File: config.mk
export PLATFORM = asap7
export DESIGN_NAME = nco_phase_gen
export DESIGN_NICKNAME = d
export VERILOG_FILES = /design/src/rtl/nco_phase_gen.sv
export SDC_FILE = /design/constraint.sdc
export NUM_CORES = 1
export LEC_CHECK = 0
export BUFFER_PORTS_ARGS = -buffer_cell BUFx2_ASAP7_75t_R
export CORE_ASPECT_RATIO = 1.5
export CORE_MARGIN = 1.5
export CORE_UTILIZATION = 35
export CORNER = BC
export DETAILED_ROUTE_END_ITERATION = 8
export PLACE_DENSITY = 0.62
export SLEW_MARGIN = 30
export SYNTH_ARGS = -nofsm -noshare
export SYNTH_HDL_FRONTEND = slang
export SYNTH_SLANG_ARGS = --single-unit
File: constraint.sdc
# times in ps, capacitances in fF
create_clock -name clk -period 405 [get_ports clk]
set_input_delay 20.25 -clock clk [delete_from_list [all_inputs] [get_ports clk]]
set_output_delay 20.25 -clock clk [all_outputs]
set_load 2 [all_outputs]
File: src/rtl/nco_phase_gen.sv
// Phase-accumulator NCO front end: integrates a tuning word and produces
// sine/cosine LUT addresses through a two-stage pipeline.
module nco_phase_gen #(
  parameter  int ADDR_MAX = 1024,
  parameter  int ACC_W    = 32,
  localparam int AW       = $clog2(ADDR_MAX)
) (
  input  logic             clk,
  input  logic             rst_n,
  input  logic             en,
  input  logic [ACC_W-1:0] ftw_in,
  input  logic             ftw_load,
  input  logic [AW-1:0]    phase_off,
  input  logic             sync_clr,
  output logic [AW-1:0]    addr_I,
  output logic [AW-1:0]    addr_Q,
  output logic             addr_valid,
  output logic             wrap
);

  logic [ACC_W-1:0] acc, ftw_act, ftw_pend;
  logic             pend_flag;
  logic [2:1]       vld_pipe;
  logic [ACC_W:0]   sum;
  logic             step, carry, xfer;
  logic [AW-1:0]    ph, ph_off;

  assign sum   = {1'b0, acc} + {1'b0, ftw_act};
  assign carry = sum[ACC_W];
  assign step  = en & ~sync_clr;
  // Swap words only where the phase jump is invisible: at wrap, while idle, or on clear.
  assign xfer  = pend_flag & ((step & carry) | ~en | sync_clr);

  assign ph     = acc[ACC_W-1 -: AW];
  assign ph_off = ph + phase_off;

  always_ff @(posedge clk or negedge rst_n) begin
    if (!rst_n) begin
      acc      <= '0;
      wrap     <= 1'b0;
      vld_pipe <= '0;
    end else begin
      if (sync_clr)  acc <= '0;
      else if (en)   acc <= sum[ACC_W-1:0];
      wrap        <= step & carry;
      vld_pipe[1] <= step;
      vld_pipe[2] <= vld_pipe[1];
    end
  end

  // A load coinciding with a transfer stays pending; the transfer takes the old word.
  always_ff @(posedge clk or negedge rst_n) begin
    if (!rst_n) begin
      ftw_act   <= '0;
      ftw_pend  <= '0;
      pend_flag <= 1'b0;
    end else begin
      if (xfer)          ftw_act  <= ftw_pend;
      if (ftw_load)      ftw_pend <= ftw_in;
      if (ftw_load)      pend_flag <= 1'b1;
      else if (xfer)     pend_flag <= 1'b0;
    end
  end

  always_ff @(posedge clk or negedge rst_n) begin
    if (!rst_n) begin
      addr_Q <= '0;
      addr_I <= '0;
    end else begin
      addr_Q <= ph_off;
      addr_I <= ph_off + AW'(ADDR_MAX / 4);
    end
  end

  assign addr_valid = vld_pipe[2];

endmodule
==> results of run 1 <==
[report_power, final]
| group | internal (mW) | switching [mW] | total (mW) |
|---|---|---|---|
| Clock | 0.147 | 0.165 | 0.312 |
| Sequential | 0.548 | 0.222 | 0.770 |
| Combinational | 0.861 | 0.806 | 1.67 |
| Total | 1.56 | 1.19 | 2.75 |
[registers in the layout, indices dropped and copies added, names as in the netlist]
register,count
acc,32
ftw_act,32
ftw_pend,32
addr_I,10
addr_Q,2
vld_pipe,2
pend_flag,1
wrap,1
[through the flow]
stage / util (%) / worst slack [ps]
floorplan: - / 71.1
global placement: 38.8 / 69.6
detailed placement: 38.8 / 65.6
finish: 41.4 / 64.6
CTS: 41.3 / 63.7
global route: 41.4 / 52.2
[cell usage after synthesis, drive strengths merged (5+ instances only)]
library cell	instances
AND3	30
OR4	5
OA21	43
INV	63
FA	5
BUF	64
AND4	18
NOR2	49
OR2	30
MAJ	30
DFFASRHQN	112
NOR3	6
AO221	8
OR3	19
XNOR2	27
OA211	19
NAND3	7
AOI21	41
AO21	50
AOI211	13
OAI21	26
AO31	5
AND2	60
XOR2	34
NAND2	45
OA31	6
[logic make-up after synthesis]
kind of cell,Yosys count,synth area share [%]
AND/OR/NAND/NOR,275,21.7
other,1,0.0371
AO/OA/AOI/OAI,226,23.0
adder cells (fa/ha/maj),35,4.20
XOR/XNOR,61,8.30
buffers and inverters,127,6.78
flip-flops,112,36.0
[layer usage]
metal,up-vias,track usage (%)
M7,-,0
M6,0,0
M5,0,1.39
M4,40,1.36
M3,267,15.7
M2,4640,12.9
M1,3146,-
[worst max-delay path, stage by stage (launching register included)]
cell and delay [ps]:
DFFASRHQNx1 56, INVx1 19, FAx1 20, INVx1 12
FAx1 17, INVx1 12, FAx1 24, INVx1 14
FAx1 26, MAJx2 23, MAJx2 20, MAJx2 19
MAJx2 18, XNOR2x2 26, XNOR2x2 21
[worst paths after layout]
| path | depth (start not counted) | slack (ps) | start | endpoint |
|---|---|---|---|---|
| setup / recovery | 14 | 65 | acc[23] | addr_I[9] |
| hold / removal | 3 | 1 | phase_off[0] | addr_I[0] |
| setup reg to reg | 14 | 65 | acc[23] | addr_I[9] |
| hold reg to reg | 1 | 31 | vld_pipe[1] | vld_pipe[2] |
| max in group asynchronous | 4 | 309 | rst_n | acc[3] |
| min in group asynchronous | 3 | 7 | rst_n | addr_I[2] |
[final cells by class]
type	instances	share of cell area, %
sequential	112	31.0
clock buffer	11	1.49
timing repair buffer	152	8.26
inverter	63	2.02
tap	164	3.49
tie	112	3.58
multi-input combinational	597	49.2
clock inverter	5	0.916
==> impl_metrics.ini, run 1 <==
[run_status]
status = finished clean

[yosys]
netlist_instances = 837
async_flop_share_pct = 100
yosysTopAreaCell = DFFASRHQNx1
synthesis.area_um2 = 118
syn_area_per_cell_um2 = 0.141
ys_ff_latch = 112
yosysSeqAreaShare_pct = 36.0
ys.flop_type = DFFASRHQNx1
yosysWarnings = 1
synth.area.top_cells = DFFASRHQNx1 36%, XOR2x2 4.6%, AND2x2 4.5%
synth_top_cell_area_share_pct = 36.0
post_synth_num_cell_types = 43

[cts]
cts_buffers = 9
clkLatencyLatePin_ps = 47
cts_tree = built
clock_path_buffers = 2
cts_hold_buf = 71
cts_htree_levels = 3
clk_pin_slew_ps = 17
clock_sinks = 112
postCtsSetupBuffers = 0
clockRootBuffer = BUFx8
cts_resized = 0

[drt]
wl_m2_um = 884
drtAntennaViolNets = 0
maxUsedRoutingLayer = M5
drc = 0
route.m4.wl_um = 118
num_vias = 8093
drt-total-wl_mm = 2.47
first_pass_iters = 4
routed_via_density = 6.66
wl_m3_mm = 1.41
first_iter_violations = 162
post_drt_wl_per_cell_um = 2.03

[layout]
mostFrequentLayoutCell = BUFx2
final_area_um2 = 137
fillerInstances = 1657
drive_above_1_share_pct = 41.0
fin_cells = 1216
layout_common_cells = 140 x BUFx2, 112 x DFFASRHQNx1, 112 x TIEHIx1
seq_area_um2 = 42.5
insertedDiodeCount = 0
fin_nets = 1099
multiInputGateArea_um2 = 67.4
areaGrowthSynthToFinish_pct = 16.1

[timing]
tns_ps = 0
finalSetupViolCount = 0
clock_skew_ps = 4.67
hold_viol = 0
rsz0062_at_grt = no
slew_viol_final = 0
hold_ws_ps = 1.31
finalCriticalPeriod_ps = 340
fmax_mhz = 2940
slew_headroom_pct = 51.0
fin_crit_sh_pct = 84.1
worst_slew_pin_slew_ps = 157

[worst_setup_path]
cp-end-kind = register
start_kind = register
crit_fanout = 5
required_ps = 438
arrival_ps = 374
path_class = register to register

[place]
placedCellCount = 1128
placed_cell_area_um2 = 128
place.port_buffers = 68
hpwl_mm = 1.88
gp_congestion = 0.575

[die]
fp-row-count = 82
fp.dieArea_um2 = 458
start_util_pct = 35.6
die_y_um = 25.5
fp.coreArea_um2 = 331
die_w_um = 18.0
num_io_pins = 69

[power_and_ir_drop]
ir_worst_vdd_mv = 5.09
fin_total_pwr_mw = 2.75
p_leak_nw = 73.2
p_per_area_mw_per_mm2 = 20100

[global_routing]
grt_usage_pct = 6.56
grt_max_degree = 61
grt_pass1_wl_mm = 3.88
grt_pass1_vias = 7720
gr-total-overflow = 0

[hold_path]
hp-class = input port to register

[job]
maxCapViolCount = 0
Note: power is estimated with default switching activity, not from simulation.
==> run 2: changes to the inputs <==
PLACE_DENSITY = 0.64   (was 0.62)
clock period = 300 ps   (was 405 ps; I/O delays follow)
==> impl_metrics.ini, run 2 (synthesis gave the netlist of run 1 again) <==
[run_status]
status = complete, but fails checks
violations = negative hold slack, negative setup slack

[power_and_ir_drop]
p_per_area_mw_per_mm2 = 27000
seq_power_share_pct = 25.3
fin_total_pwr_mw = 3.78
p_leak_nw = 76.8
p_clk_share_pct = 9.8
p_sw_share_pct = 42.7
p_switching_mw = 1.61
intPower_mw = 2.17
ir_worst_vdd_mv = 7.71
power_frac_comb_pct = 64.9

[timing]
hold_viol = 1
finalSetupViolCount = 1
clock_skew_ps = 4.42
fmax_mhz = 3140
tns_ps = -18.3
slew_viol_final = 0
setup_ws_ps = -18.3
fin_crit_sh_pct = 106
slew_headroom_pct = 55.7
finalCriticalPeriod_ps = 318
rsz0062_at_grt = yes
worst_slew_pin_slew_ps = 142
hold_ws_ps = -0.555

[die]
fp.dieArea_um2 = 458
die_y_um = 25.5
start_util_pct = 35.6
die_w_um = 18.0
fp.coreArea_um2 = 331
num_io_pins = 69
fp-row-count = 82

[layout]
insertedDiodeCount = 0
fin_nets = 1141
areaGrowthSynthToFinish_pct = 18.8
mostFrequentLayoutCell = BUFx2
layout_common_cells = 144 x BUFx2, 112 x DFFASRHQNx1, 112 x TIEHIx1
fillerInstances = 1680
fin_cells = 1257
reg_top3 = acc: 32 flops, ftw_act: 32 flops, ftw_pend: 32 flops
final_core_util_pct = 42.3
final_area_um2 = 140
drive_above_1_share_pct = 43.3

[worst_setup_path]
start_kind = register
path_class = register to register
arrival_ps = 352
required_ps = 333
cp-end-kind = register
crit_fanout = 2

[cts]
clkLatencyLatePin_ps = 45
cts_resized = 0
clockRootBuffer = BUFx8
cts_buffers = 9
clk_pin_slew_ps = 17
clock_path_buffers = 2
cts_tree = built
postCtsSetupBuffers = 0
clock_sinks = 112
cts_htree_levels = 3

[place]
pre_cts_slack_ps = -20.4
placedCellCount = 1168
hpwl_mm = 1.94
placed_cell_area_um2 = 132
place.port_buffers = 68
gp_congestion = 0.577

[drt]
first_pass_iters = 4
route.m4.wl_um = 142
post_drt_wl_per_cell_um = 1.98
drc = 0
routed_via_density = 6.61
num_vias = 8308
drt-total-wl_mm = 2.49
wl_m2_um = 880
drtAntennaViolNets = 0
first_iter_violations = 173
wl_m3_mm = 1.40

[global_routing]
grt_usage_pct = 6.69
grt_pass1_wl_mm = 3.99
grt_pass1_vias = 7929
grt_max_degree = 36
gr-total-overflow = 0

[job]
maxCapViolCount = 0

[hold_path]
hp-class = input port to async pin
-- run 2: power by group through the flow --
stage	Clock (mW)	Sequential, mW	Combinational [mW]
finish	0.371	0.956	2.45
global route	0.395	0.972	2.55
CTS	0.378	0.959	2.45
detailed placement	0	0.971	2.42
global placement	0	0.969	2.41
floorplan	0	0.892	2.19
-- run 2: what timing repair did --
action | 4_1_cts | 5_1_grt
pin swaps | 1 | 0
hold buffers | 73 | 1
hold endpoints to repair | 60 | 1
gates cloned | 0 | 0
setup endpoints to repair | 1 | 2
-- run 2: final cells by class --
type                            count  area [um2]  share of cell area [%]
Timing Repair Buffer              194        15.3                    10.9
Sequential cell                   112        42.5                    30.3
Tap cell                          164        4.78                    3.41
Inverter                           63        2.80                    2.00
Clock buffer                       12        1.95                    1.39
Multi-Input combinational cell    597        67.5                    48.2
Clock inverter                      3       0.496                   0.354
Tie cell                          112        4.90                    3.50
-- run 2: worst max-delay path, cell delays in order (launching register included) --
cell         delay, ps
DFFASRHQNx1         49
INVx3                6
AND2x4              14
FAx1                14
INVx1               12
FAx1                17
INVx1               12
FAx1                21
INVx1               13
FAx1                23
MAJx2               23
MAJx2               19
MAJx2               18
MAJx2               17
XNOR2x2             26
XNOR2x2             20
-- run 2: worst paths after layout --
kind                       slack [ps]          end  depth (start not counted)         start
max                               -18    addr_I[9]                         15       acc[22]
min                              -0.6    addr_I[0]                          2         rst_n
max reg2reg                       -18    addr_I[9]                         15       acc[22]
min reg2reg                        31  vld_pipe[2]                          1   vld_pipe[1]
max in group asynchronous         219       acc[2]                          3         rst_n
min in group clk                  0.6    addr_I[2]                          4  phase_off[2]
-- run 2: routing by layer --
layer	share of wire [%]	up-vias	global-route usage, %
M7	0	-	0
M5	2.7	0	1.50
M3	56	345	15.6
M1	-	3229	-
M4	5.7	37	1.17
M6	0	0	0
M2	35	4697	13.8
==> run 3: changes to the inputs <==
ABC_AREA = 1   (was default)
==> impl_metrics.ini, run 3 <==
[timing]
worst_slew_pin_slew_ps = 126
rsz0062_at_grt = yes
clock_skew_ps = 3.76
tns_ps = 0
finalSetupViolCount = 0
slew_headroom_pct = 60.6
fin_crit_sh_pct = 96.8
finalCriticalPeriod_ps = 290
hold_viol = 0
slew_viol_final = 0
fmax_mhz = 3440
hold_ws_ps = 1.21

[cts]
cts_buffers = 9
clk_pin_slew_ps = 15
clock_sinks = 112
cts_tree = built
cts_htree_levels = 3
clock_path_buffers = 2
clockRootBuffer = BUFx8
clkLatencyLatePin_ps = 45

[die]
die_y_um = 25.3
fp.dieArea_um2 = 451
die_w_um = 17.8
num_io_pins = 69
start_util_pct = 35.3
fp-row-count = 82
fp.coreArea_um2 = 328

[yosys]
synth_compound_area_share_pct = 19.1
yosys.area_share.simple_pct = 27.1
syn_area_per_cell_um2 = 0.127
synth_fa_ha_area_share_pct = 1.79
async_flop_share_pct = 100
synth_xor_area_share_pct = 6.24
netlist_instances = 912
synth_comb_area_leader = simple AND/OR/NAND/NOR gates
synth_top_cell_area_share_pct = 36.7
post_synth_num_cell_types = 31
yosysWarnings = 1
ys_ff_latch = 112
yosysSeqAreaShare_pct = 36.7
synthesis.area_um2 = 116
yosysTopAreaCell = DFFASRHQNx1
yosysMostFrequentCell = INVx1
synth_common_cells = 178 x INVx1, 134 x NAND2x1, 112 x DFFASRHQNx1, 99 x NOR2x1, 72 x OAI21x1
synth.area.top_cells = DFFASRHQNx1 37%, NAND2x1 10%, NOR2x1 7.5%
ys.flop_type = DFFASRHQNx1

[global_routing]
grt_pass1_wl_mm = 3.59
grt_usage_pct = 6.09
gr-total-overflow = 0
grt_pass1_vias = 7446
grt_max_degree = 36

[layout]
fillerInstances = 1719
drive_above_1_share_pct = 28.4
final_area_um2 = 138
insertedDiodeCount = 0
multiInputGateArea_um2 = 62.8
reg_top3 = acc: 32 flops, ftw_act: 32 flops, ftw_pend: 32 flops
mostFrequentLayoutCell = INVx1
areaGrowthSynthToFinish_pct = 19.6
seq_area_um2 = 42.5
fin_cells = 1342
layout_common_cells = 178 x INVx1, 144 x BUFx2, 134 x NAND2x1
fin_nets = 1225
final_core_util_pct = 42.2

[worst_setup_path]
path_class = register to register
crit_fanout = 3
cp_slowest_stage_delay_ps = 44
cp_cell_sequence = INVx1 > AND2x2 > FAx1 > INVx1 > FAx1 > INVx1 > FAx1 > INVx1 > FAx1 > INVx1 > AO21x1 > NAND2x1 > AOI21x1 > XNOR2x2 > XOR2x2
critical-path-top-delay-family = adder cells
start_kind = register
crit_top_cell = INVx1
required_ps = 332
cp-end-kind = register
cp_slowest_cell = DFFASRHQNx1
crit_buf_inv = 5
arrival_ps = 322

[drt]
first_iter_violations = 112
num_vias = 7671
routed_via_density = 5.72
drtAntennaViolNets = 0
post_drt_wl_per_cell_um = 1.62
drt-total-wl_mm = 2.18
first_pass_iters = 4
drc = 0

[power_and_ir_drop]
p_clk_share_pct = 18.9
p_switching_uw = 890
p_leak_nw = 72.8
seq_power_share_pct = 32.9
power_frac_comb_pct = 48.2
p_sw_share_pct = 42.3
intPower_mw = 1.21
p_per_area_mw_per_mm2 = 15200
ir_worst_vdd_mv = 4.41

[place]
placedCellCount = 1249
hpwl_mm = 1.75
gp_congestion = 0.561
place.port_buffers = 68
placed_cell_area_um2 = 130

[job]
maxCapViolCount = 0

[run_status]
status = finished clean

[hold_path]
hp-class = input port to async pin
==> run 3: cell count changes in the layout (fill, tap and decap cells not counted), sizes merged, moves of 22 or more <==
cell and change:
AND3 -28, BUF -29, INV +120, MAJ -22, NAND2 +119, NOR2 +52
OA21 -38, OAI21 +46
==> run 3: power groups by stage <==
| stage | clock network, mW | registers, mW | logic, mW |
|---|---|---|---|
| global route | 0.420 | 0.701 | 1.07 |
| floorplan | 0 | 0.696 | 0.860 |
| global placement | 0 | 0.704 | 0.989 |
| finish | 0.397 | 0.693 | 1.01 |
| CTS | 0.405 | 0.695 | 1.02 |
| detailed placement | 0 | 0.706 | 0.995 |
==> run 3: path summary, 6_finish.rpt <==
| check | from | depth (start not counted) | slack [ps] | end |
|---|---|---|---|---|
| worst min register to register | vld_pipe[1] | 1 | 32 | vld_pipe[2] |
| worst min-delay path | rst_n | 2 | 1 | vld_pipe[2] |
| worst max register to register | acc[22] | 15 | 10 | addr_I[9] |
| max in group asynchronous | rst_n | 3 | 223 | ftw_pend[16] |
| min in group clk | ftw_in[21] | 4 | 4 | ftw_pend[21] |
| worst max-delay path | acc[22] | 15 | 10 | addr_I[9] |
==> run 3: timing repair <==
item	in CTS	in global routing
hold buffers	76	0
endpoints found under the hold margin	69	0
setup buffers	0	1
resized for setup	0	0
setup endpoints to repair	0	1
==> run 3: kinds of logic after synthesis <==
group	after synthesis
other	1
AND/OR/NAND/NOR	331
flip-flops	112
XOR/XNOR	45
buffers and inverters	208
adder cells (fa/ha/maj)	13
AO/OA/AOI/OAI	202
==> run 3: stage by stage <==
step	total power, mW	worst slack (ps)
floorplan	1.56	8.04
global placement	1.69	7.94
detailed placement	1.70	7.84
CTS	2.12	4.01
global route	2.19	-3.79
finish	2.10	9.70
==> run 3: per-layer routing <==
layer | GRT usage [%] | up-vias | wire [um]
M5 | 1.75 | 0 | 50
M3 | 13.5 | 221 | 1190
M7 | 0 | - | 0
M1 | - | 3185 | -
M6 | 0 | 0 | 0
M2 | 12.9 | 4232 | 829
M4 | 1.30 | 33 | 114
==> run 3: area by class of cell <==
class / count / area share, %
multi-input combinational: 591 / 45.4
tie: 112 / 3.54
tap: 164 / 3.46
inverter: 182 / 5.81
clock buffer: 12 / 1.52
sequential: 112 / 30.7
timing repair buffer: 165 / 9.17
clock inverter: 4 / 0.443
